### config.mk
export PLATFORM = ihp-sg13g2
export DESIGN_NAME = display_scan_ctrl
export DESIGN_NICKNAME = d
export VERILOG_FILES = /design/src/rtl/display_scan_ctrl_pkg.sv /design/src/rtl/display_scan_ctrl_tick_gen.sv /design/src/rtl/display_scan_ctrl.sv
export SDC_FILE = /design/constraint.sdc
export NUM_CORES = 1
export LEC_CHECK = 0
export BUFFER_PORTS_ARGS = -buffer_cell sg13g2_buf_2
export CAP_MARGIN = 20
export CORE_MARGIN = 25
export CORE_UTILIZATION = 25
export DETAILED_ROUTE_END_ITERATION = 12
export GPL_TIMING_DRIVEN = 0
export MAX_ROUTING_LAYER = Metal4
export PLACE_DENSITY = 0.53
export SLEW_MARGIN = 25
export SYNTH_ARGS = -nofsm -noshare
export SYNTH_HDL_FRONTEND = slang
export SYNTH_SLANG_ARGS = --single-unit
### constraint.sdc
create_clock -name clk -period 1.2 [get_ports clk]
set_input_delay 0.18 -clock clk [delete_from_list [all_inputs] [get_ports clk]]
set_output_delay 0.18 -clock clk [all_outputs]
set_load 0.05 [all_outputs]
### src/rtl/display_scan_ctrl_pkg.sv
// Shared constants, scan state type and digit one-hot helper for the
// 4-digit multiplexed 7-segment display scanner.
package display_pkg;

  localparam int NUM_DIGITS = 4;
  localparam int SEL_W      = 2;
  localparam logic [NUM_DIGITS-1:0] AN_OFF = 4'b1111;

  typedef enum logic {
    SHOW  = 1'b0,
    BLANK = 1'b1
  } scan_state_t;

  function automatic logic [NUM_DIGITS-1:0] onehot4(input logic [SEL_W-1:0] s);
    logic [NUM_DIGITS-1:0] r;
    r    = '0;
    r[s] = 1'b1;
    return r;
  endfunction

endpackage

### src/rtl/display_scan_ctrl_tick_gen.sv
// Slot prescaler: counts 0..PRESCALE-1 while enabled, holds when disabled,
// and flags the terminal-count cycle as the scan advance strobe.
module tick_gen #(
  parameter int PRESCALE = 50000
) (
  input  logic clk,
  input  logic reset,
  input  logic enable,
  output logic adv
);

  localparam int CW = (PRESCALE > 1) ? $clog2(PRESCALE) : 1;
  localparam logic [CW-1:0] LAST = CW'(PRESCALE - 1);

  logic [CW-1:0] cnt_reg, cnt_next;

  // With PRESCALE=1 the counter sits at 0 == LAST, so every enabled cycle advances.
  assign adv = enable && (cnt_reg == LAST);

  always_comb begin
    cnt_next = cnt_reg;
    if (enable) begin
      cnt_next = adv ? '0 : cnt_reg + CW'(1);
    end
  end

  always_ff @(posedge clk) begin
    if (reset) begin
      cnt_reg <= '0;
    end else begin
      cnt_reg <= cnt_next;
    end
  end

endmodule

### src/rtl/display_scan_ctrl.sv
// Digit scan controller: registered digit select, active-low anodes and advance tick.
// Define SCAN_BLANK_EN to add anode dead-time (BLANK state) after each digit change.
module display_scan_ctrl
  import display_pkg::*;
#(
  parameter int PRESCALE     = 50000,
  parameter int BLANK_CYCLES = 16
) (
  input  logic                  clk,
  input  logic                  reset,
  input  logic                  enable,
  input  logic [NUM_DIGITS-1:0] digit_en,
  output logic [SEL_W-1:0]      sel,
  output logic [NUM_DIGITS-1:0] an,
  output logic                  tick
);

  logic                  adv;
  logic [SEL_W-1:0]      sel_reg, sel_next;
  logic [NUM_DIGITS-1:0] an_reg, an_next, an_show;
  logic                  tick_reg, tick_next;

  tick_gen #(
    .PRESCALE(PRESCALE)
  ) u_tick_gen (
    .clk   (clk),
    .reset (reset),
    .enable(enable),
    .adv   (adv)
  );

`ifdef SCAN_BLANK_EN
  localparam int BW = (BLANK_CYCLES > 1) ? $clog2(BLANK_CYCLES) : 1;
  localparam logic [BW-1:0] BLANK_LAST = BW'(BLANK_CYCLES - 1);

  scan_state_t    state_reg, state_next;
  logic [BW-1:0]  blank_reg, blank_next;
`endif

  always_comb begin
    sel_next  = sel_reg;
    tick_next = adv;
    if (adv) begin
      sel_next = sel_reg + SEL_W'(1);
    end
    // Anodes follow the select being loaded this edge, so both switch together.
    an_show = ~(onehot4(sel_next) & digit_en);
`ifdef SCAN_BLANK_EN
    state_next = state_reg;
    blank_next = blank_reg;
    an_next    = an_show;
    if (adv) begin
      state_next = BLANK;
      blank_next = '0;
      an_next    = AN_OFF;
    end else if (state_reg == BLANK) begin
      an_next = AN_OFF;
      if (blank_reg == BLANK_LAST) begin
        state_next = SHOW;
        an_next    = an_show;
      end else begin
        blank_next = blank_reg + BW'(1);
      end
    end
`else
    an_next = an_show;
`endif
  end

  always_ff @(posedge clk) begin
    if (reset) begin
      sel_reg   <= '0;
      an_reg    <= AN_OFF;
      tick_reg  <= 1'b0;
`ifdef SCAN_BLANK_EN
      state_reg <= SHOW;
      blank_reg <= '0;
`endif
    end else begin
      sel_reg   <= sel_next;
      an_reg    <= an_next;
      tick_reg  <= tick_next;
`ifdef SCAN_BLANK_EN
      state_reg <= state_next;
      blank_reg <= blank_next;
`endif
    end
  end

  assign sel  = sel_reg;
  assign an   = an_reg;
  assign tick = tick_reg;

endmodule

==> results of run 1 <==
==> worst register-to-register path: stages (launching register included) <==
cell	delay, ns
dfrbpq_1	0.21
and4_2	0.23
nand2_2	0.09
nor3_2	0.11
buf_8	0.10
buf_4	0.11
mux2_1	0.16
==> worst min path at each step <==
stage	cells past startpoint	endpoint	slack, ns
finish	3	u_tick_gen.cnt_reg[0]	0.20
detailed placement	2	u_tick_gen.cnt_reg[15]	0.32
CTS	3	u_tick_gen.cnt_reg[0]	0.19
global route	3	u_tick_gen.cnt_reg[0]	0.19
global placement	2	u_tick_gen.cnt_reg[15]	0.31
floorplan	2	u_tick_gen.cnt_reg[15]	0.30
==> routing by layer <==
layer | vias to the layer above | track usage [%]
Metal1 | 505 | -
Metal2 | 397 | 5.52
Metal3 | 8 | 4.28
Metal4 | 0 | 0
Metal5 | - | -
==> report_power, final <==
| part | total [mW] | switching (mW) | internal, mW |
|---|---|---|---|
| registers | 1.03 | 0.00491 | 1.03 |
| logic | 0.0437 | 0.0276 | 0.0161 |
| clock network | 0.326 | 0.170 | 0.156 |
| total | 1.40 | 0.202 | 1.20 |
==> logic make-up after synthesis <==
group,synth area share [%]
buffers and inverters,3.50
AOI/OAI and AO/OA,2.56
and+or+nand+nor,26.6
DFF,53.0
xor gates and xnor gates,8.87
other,0.341
muxes,5.12
==> final cells by class <==
cell class	count	area (µm²)
clock buffers	5	72.6
clock inverters	1	5.44
fillers	559	5750
plain buffers	4	52.6
repair buffers	21	198
tie cells	23	167
inverters	4	21.8
multi-input cells	86	924
flip-flops and latches	23	1130
==> cell usage in the layout, fill, tap and decap left out, drive strengths merged <==
cell / count
nand3: 10
or3: 4
nor2b: 7
nand2: 7
or4: 1
buf: 30
mux2: 6
o21ai: 3
xnor2: 8
xor2: 5
and4: 1
inv: 5
nand4: 6
dfrbpq: 23
nor2: 13
a21oi: 3
tiehi: 23
nor4: 3
nor3: 9
==> through the flow <==
step | total power [mW] | hold slack, ns | utilization (%) | area (µm²) | TNS [ns]
2_1_floorplan | 1.07 | 0.299 | - | 2290 | 0
5_1_grt | 1.45 | 0.194 | 30.9 | 2570 | 0
3_5_place_dp | 1.09 | 0.315 | 29.2 | 2430 | -1.66
4_1_cts | 1.42 | 0.193 | 30.8 | 2560 | 0
6_report | 1.40 | 0.205 | 30.9 | 2570 | 0
3_3_place_gp | 1.09 | 0.313 | 28.9 | 2400 | -0.262
==> repair_timing <==
item,4_1_cts,5_1_grt
setup buffers,5,0
gates resized for setup,4,1
setup endpoints to repair,11,4
pin swaps,3,2
==> results.md, run 1 <==
- Outcome: finished, final reports clean
- Final hold viol count: 0
- Pleak: 367 nW
- Drt via density: 5.45
- Cells after Synth: 118
- Critical path's top delay family: simple AND/OR/NAND/NOR gates
- Post-Syn Area: 2130 µm²
- Grt ovf: 0
- Unrepaired setup endpoints after global routing: no
- Crit. Startpoint: u_tick_gen.cnt_reg[2]
- #FFs+latches synth: 23
- CP peak stage delay: 0.23 ns
- Worst R2R Start: u_tick_gen.cnt_reg[2]
- Initial DRC Count: 57
- Hpwl dp: 2500 µm
- DIE AREA: 20200 µm²
- Worst slew margin: 92.5%
- Root Buffer: buf_4
- Ratio of cells with drive above 1 in the final layout: 16.2%
- Seq/Total Area, Yosys: 53.0%
- Slew Limit Fails: 0
- FF-to-FF path depth: 6
- Hold crit path type: input port to register
- # DRC: 0
- Worst-Skew Late Latency: 0.19 ns
- CTS clk-pin slew, worst paths: 0.04 ns
- WP buf/inv: 2
- Synth unique cells: 22
- Reg2Reg Setup Slack: 0.07 ns
- Slowest CP cell: and4_2
- CP required: 1.28 ns
- Worst-case clock skew: 0.00271 ns
- Core area: 8320 µm²
- Max Cap Viol: 0
- 1st-pass router iterations: 4
- Critical R2R Capture: an[1]
- Most instantiated cells after synthesis: dfrbpq_1 (23), nor2_1 (13), nand3_1 (10)
- Hold Buf Count CTS: 0
- Metal4 WL: 38 µm
- Antenna violations before repair: 0
- Top Metal Used: Metal4
- Most common cell in the netlist: dfrbpq_1
- Routed Antenna Nets: 0
- # clock sinks: 23
- Critical setup path kind: register to register
- Power per cell area: 546 nW/µm²
- Yosys top cell by area: dfrbpq_1
- DR vias: 910
- Placer's final routability congestion estimate: 0.648
- HP Start: enable
- IO Port Bufs: 13
- Crit path DAT: 1.20 ns
- Pin count of the biggest net entering global routing: 9
- Pins over their fanout limit: 0
- Critical path depth in cells: 6
- GRT Util Overall: 3.36%
- First-pass GRT wire length: 5300 µm
- # Taps: 0
- Final-report setup violation count: 0
- Startpoint Class: register
- Synth top area share: 53.0%
- Syn avg cell area: 18.0 µm²
- Initial core utilization: 25.6%
- Vias in the first global route: 903
- H-tree depth: 2
- Least-Margin Pin Slew: 0.187 ns
- Post-route insts no fill: 167
- CTS Buf Count: 5
- NumNets Final: 175
- Metal2 WL: 1700 µm
- Total Routed Length: 3380 µm
- Highest Clock Rate: 888 MHz
- Placed Instances: 156
- DR WL Metal3: 1640 µm
- Deepest clock path buffer count: 2
- Ports: 14
- TritonCTS clock tree: done
- CP Max Fanout: 8
- CP cell instances: and4_2 -> nand2_2 -> nor3_2 -> buf_8 -> buf_4 -> mux2_1
- Synth Warn #: 1
- DR WL/cell: 20.2 µm
- Area contributors post-synth: dfrbpq_1 (53%), xnor2_1 (5.5%), mux2_1 (5.1%)
- CP endpoint kind: register
- Period minus WS final: 1.13 ns
- Worst setup margin: 0.0744 ns
- Number of diodes: 0
- Synth-to-Final Area Change: 20.8%
- Die W: 142 µm
- Largest register FFs: 16
- Pre-CTS setup slack: -0.252 ns
- Critical path endpoint: an[1]
- VDD IR max: 2580 µV
- Row count: 24
- Die height: 142 µm
- Ys flop type: dfrbpq_1
- Tcrit/Tclk final: 93.8%
No activity file was read; power rests on OpenSTA's default activity.
==> inputs of run 2 (changes only) <==
--- a/config.mk
+++ b/config.mk
@@ -13,6 +13,7 @@
 export GPL_TIMING_DRIVEN = 0
 export MAX_ROUTING_LAYER = Metal4
 export PLACE_DENSITY = 0.53
+export SETUP_SLACK_MARGIN = 0.2
 export SLEW_MARGIN = 25
 export SYNTH_ARGS = -nofsm -noshare
 export SYNTH_HDL_FRONTEND = slang
==> results.md, run 2 (same netlist as run 1, synthesis figures left out) <==
- Outcome: finished, final reports clean
- Pin count of the biggest net entering global routing: 9
- Placer's final routability congestion estimate: 0.647
- Ports: 14
- Worst setup margin: 0.162 ns
- # DRC: 0
- Power per cell area: 494 nW/µm²
- Worst-Skew Late Latency: 0.20 ns
- Root Buffer: buf_4
- Row count: 24
- CP endpoint kind: register
- CTS Buf Count: 5
- DIE AREA: 20200 µm²
- # Taps: 0
- Largest register FFs: 16
- CP Max Fanout: 6
- Hpwl dp: 2680 µm
- CTS clk-pin slew, worst paths: 0.05 ns
- Pleak: 347 nW
- Least-Margin Pin Slew: 0.194 ns
- Synth-to-Final Area Change: 36.3%
- Pre-CTS setup slack: -0.223 ns
- Final hold viol count: 0
- VDD IR max: 4060 µV
- TritonCTS clock tree: done
- Tcrit/Tclk final: 86.5%
- First-pass GRT wire length: 5980 µm
- Max Cap Viol: 0
- Slew Limit Fails: 0
- Number of diodes: 0
- CP required: 1.28 ns
- Drt via density: 5.12
- Hold Buf Count CTS: 0
- Period minus WS final: 1.04 ns
- Initial DRC Count: 57
- Reg2Reg Setup Slack: 0.16 ns
- Pins over their fanout limit: 0
- Highest Clock Rate: 963 MHz
- GRT Util Overall: 3.90%
- Vias in the first global route: 969
- NumNets Final: 196
- Final-report setup violation count: 0
- Fill cells: 560
- IO Port Bufs: 13
- 1st-pass router iterations: 4
- Initial core utilization: 25.6%
- H-tree depth: 2
- DR WL/cell: 21.5 µm
- Total Routed Length: 4090 µm
- Grt ovf: 0
- Antenna violations before repair: 0
- Ratio of cells with drive above 1 in the final layout: 28.4%
- Worst-case clock skew: 0.00621 ns
- Critical setup path kind: register to register
- Unrepaired setup endpoints after global routing: yes
- Startpoint Class: register
- Crit path DAT: 1.12 ns
- Pwr Total: 1.43 mW
- Hold crit path type: input port to register
- Deepest clock path buffer count: 2
- Die W: 142 µm
- Die height: 142 µm
- Commonest non-fill, non-tap cell in the layout: buf_1
- DR vias: 973
- Most frequent cells in the layout: buf_1 (26), tiehi (23), buf_2 (18), dfrbpq_2 (14), nor2_1 (13)
- Core area: 8320 µm²
- # clock sinks: 23
- Worst slew margin: 92.3%
- Routed Antenna Nets: 0
==> run 2: changes by cell type in the layout (fill, tap and decap cells not counted), moves of 3 or more <==
cell      change
nor3_2        +4
dfrbpq_2     +13
buf_1        +19
buf_2         +5
buf_4         -3
nor3_1        -4
nor4_1        -3
dfrbpq_1     -13
nor4_2        +3
==> run 2: through the flow <==
stage	cell area [µm²]	hold WS [ns]	setup TNS (ns)	utilization (%)	cells
finish	2900	0.210	0	34.8	190
detailed placement	2430	0.315	-1.45	29.3	156
global route	2900	0.196	0	34.8	190
CTS	2800	0.198	0	33.6	187
floorplan	2290	0.299	0	-	140
global placement	2410	0.314	-0.182	29.0	153
==> run 2: worst paths after layout <==
| path | from | to | depth (start not counted) |
|---|---|---|---|
| worst max register to register | u_tick_gen.cnt_reg[15] | an[1] | 6 |
| worst max-delay path | u_tick_gen.cnt_reg[15] | an[1] | 6 |
| worst min register to register | u_tick_gen.cnt_reg[12] | u_tick_gen.cnt_reg[12] | 2 |
| worst min-delay path | enable | u_tick_gen.cnt_reg[0] | 3 |
==> run 2: critical path, stage by stage (launching register included) <==
cell	delay, ns
dfrbpq_2	0.19
nor2b_2	0.10
nand4_1	0.16
nor3_2	0.14
buf_8	0.11
buf_16	0.07
mux2_1	0.14
==> run 2: area by class of cell <==
class | instances | area, µm² | share of cell area, %
Inverter | 4 | 21.8 | 0.751
Clock buffer | 7 | 87.1 | 3.01
Tie cell | 23 | 167 | 5.76
Sequential cell | 23 | 1150 | 39.8
Timing Repair Buffer | 42 | 414 | 14.3
Clock inverter | 1 | 5.44 | 0.188
Multi-Input combinational cell | 86 | 998 | 34.4
Buffer | 4 | 52.6 | 1.82
==> run 2: timing repair <==
item | CTS | global route
pin swaps | 6 | 6
setup endpoints to repair | 17 | 17
resized for setup | 24 | 11
setup buffers | 23 | 3
==> run 2: report_power, final <==
part	internal (mW)	switching, mW
registers	1.03	0.00361
clock network	0.175	0.174
logic	0.0180	0.0302
total	1.22	0.208
==> run 2: per-layer routing <==
layer,track usage (%),wire (µm),vias to the layer above
Metal1,-,-,549
Metal2,6.90,2290,411
Metal3,4.58,1710,13
Metal4,0.0233,90,0
Metal5,-,0,-
==> inputs of run 3 (changes only) <==
--- a/config.mk
+++ b/config.mk
@@ -13,6 +13,7 @@
 export GPL_TIMING_DRIVEN = 0
 export MAX_ROUTING_LAYER = Metal4
 export PLACE_DENSITY = 0.53
+export RECOVER_POWER = 100
 export SETUP_SLACK_MARGIN = 0.2
 export SLEW_MARGIN = 25
 export SYNTH_ARGS = -nofsm -noshare
==> results.md, run 3 (same netlist as run 1, synthesis figures left out) <==
- Commonest non-fill, non-tap cell in the layout: buf_1
- # DRC: 0
- CP Max Fanout: 6
- Initial DRC Count: 52
- Ratio of cells with drive above 1 in the final layout: 21.6%
- Internal power: 1.22 mW
- Slowest CP cell: dfrbpq_1
- CP required: 1.28 ns
- CP peak stage delay: 0.21 ns
- IO Port Bufs: 13
- Critical R2R Capture: an[1]
- VDD IR max: 4060 µV
- FF-to-FF path depth: 6
- Power per cell area: 498 nW/µm²
- Worst-Skew Late Latency: 0.20 ns
- Synth-to-Final Area Change: 35.1%
- Antenna violations before repair: 0
- CP cell instances: and4_2 -> nand2_1 -> nor3_2 -> buf_8 -> buf_16 -> mux2_1
- Grt ovf: 0
- Vias in the first global route: 969
- Clock Power Share: 24.5%
- Unrepaired setup endpoints after global routing: yes
- Root Buffer: buf_4
- Total Routed Length: 4070 µm
- Routed Antenna Nets: 0
- Pin count of the biggest net entering global routing: 9
- Crit path DAT: 1.16 ns
- Slew Limit Fails: 0
- Number of diodes: 0
- TritonCTS clock tree: done
- Tcrit/Tclk final: 90.1%
- # Taps: 0
- # clock sinks: 23
- Core area: 8320 µm²
- Max Cap Viol: 0
- WP buf/inv: 2
- Die height: 142 µm
- Least-Margin Pin Slew: 0.227 ns
- Most frequent cells in the layout: buf_1 (37), tiehi (23), nor2_1 (13), dfrbpq_2 (13)
- Critical path depth in cells: 6
- Drt via density: 5.14
- CP endpoint kind: register
- Hold crit path type: input port to register
- DR vias: 976
- Startpoint Class: register
- First-pass GRT wire length: 5980 µm
- CTS clk-pin slew, worst paths: 0.04 ns
- GRT Util Overall: 3.90%
- Final hold viol count: 0
- Post-layout util: 34.5%
- Die W: 142 µm
- Outcome: finished, final reports clean
- DR WL/cell: 21.4 µm
- Initial core utilization: 25.6%
- Reg2Reg Setup Slack: 0.12 ns
- Worst slew margin: 90.9%
- 1st-pass router iterations: 5
- Row count: 24
- Pre-CTS setup slack: -0.223 ns
- Highest Clock Rate: 925 MHz
- Ports: 14
- Crit. Startpoint: u_tick_gen.cnt_reg[1]
- Period minus WS final: 1.08 ns
- Critical setup path kind: register to register
- Placed Instances: 156
- Pins over their fanout limit: 0
- NetSw: 0.210 mW
- CTS Buf Count: 5
- Critical path's top delay family: simple AND/OR/NAND/NOR gates
- Fill cells: 563
- Critical path endpoint: an[1]
- H-tree depth: 2
- NumNets Final: 196
- Worst R2R Start: u_tick_gen.cnt_reg[1]
- DIE AREA: 20200 µm²
- Seq pwr share: 72.1%
- Worst setup margin: 0.119 ns
- Post-route insts no fill: 190
- Switching Fraction: 14.7%
- Largest register FFs: 16
- Pleak: 348 nW
- Final-report setup violation count: 0
- Logic gate share of total power: 3.3%
- Hpwl dp: 2680 µm
- Placer's final routability congestion estimate: 0.647
- Worst-case clock skew: 0.00764 ns
- Deepest clock path buffer count: 2
- HP Start: enable
-- run 3: changes by cell type in the layout (fill, tap and decap cells not counted) --
cell / previous run / this run
nand2_1: 6 / 7
buf_1: 26 / 37
dfrbpq_1: 9 / 10
buf_2: 18 / 7
nand2_2: 1 / 0
dfrbpq_2: 14 / 13
-- run 3: timing repair --
item / CTS / global route
setup buffers: 23 / 3
gates resized for setup: 24 / 11
hold buffers: 0 / 0
pin swaps: 6 / 6
setup endpoints to repair: 17 / 17
gates cloned: 0 / 0
-- run 3: per-layer routing --
layer	vias to the layer above	global-route usage, %	wire length, µm
Metal2	415	6.90	2260
Metal5	-	-	0
Metal1	545	-	-
Metal4	0	0.0233	88
Metal3	16	4.58	1710
-- run 3: worst register-to-register path: cells and delay by family, from the launching register on --
| kind | cells | stage delay [ns] |
|---|---|---|
| AND/OR/NAND/NOR | 3 | 0.42 |
| buffers and inverters | 2 | 0.18 |
| flip-flops | 1 | 0.21 |
| multiplexers | 1 | 0.15 |
-- run 3: power groups by stage --
stage	Clock, mW	Sequential, mW	Combinational [mW]
3_5_place_dp	0	1.05	0.0435
2_1_floorplan	0	1.05	0.0242
3_3_place_gp	0	1.05	0.0415
4_1_cts	0.369	1.03	0.0478
5_1_grt	0.409	1.03	0.0538
6_report	0.351	1.03	0.0475
-- run 3: final cells by class --
type	count	area, µm²	area share, %
flip-flops and latches	23	1150	40.1
clock buffers	7	87.1	3.03
inverters	4	21.8	0.758
multi-input cells	86	994	34.6
plain buffers	4	52.6	1.83
repair buffers	42	394	13.7
tie cells	23	167	5.81
clock inverters	1	5.44	0.190
-- run 3: through the flow --
step	hold WS [ns]	power, mW	setup TNS (ns)	cell area (µm²)
2_1_floorplan	0.299	1.07	0	2290
3_3_place_gp	0.314	1.09	-0.182	2410
3_5_place_dp	0.315	1.09	-1.45	2430
4_1_cts	0.198	1.45	0	2800
5_1_grt	0.196	1.49	0	2870
6_report	0.211	1.43	0	2870
-- run 3: worst min path at each step --
stage | endpoint | slack [ns] | cells after the start
after floorplan | u_tick_gen.cnt_reg[15] | 0.30 | 2
after global placement | u_tick_gen.cnt_reg[15] | 0.31 | 2
after detailed placement | u_tick_gen.cnt_reg[15] | 0.32 | 2
after CTS | u_tick_gen.cnt_reg[0] | 0.20 | 3
after global routing | u_tick_gen.cnt_reg[0] | 0.20 | 3
final | u_tick_gen.cnt_reg[0] | 0.21 | 3
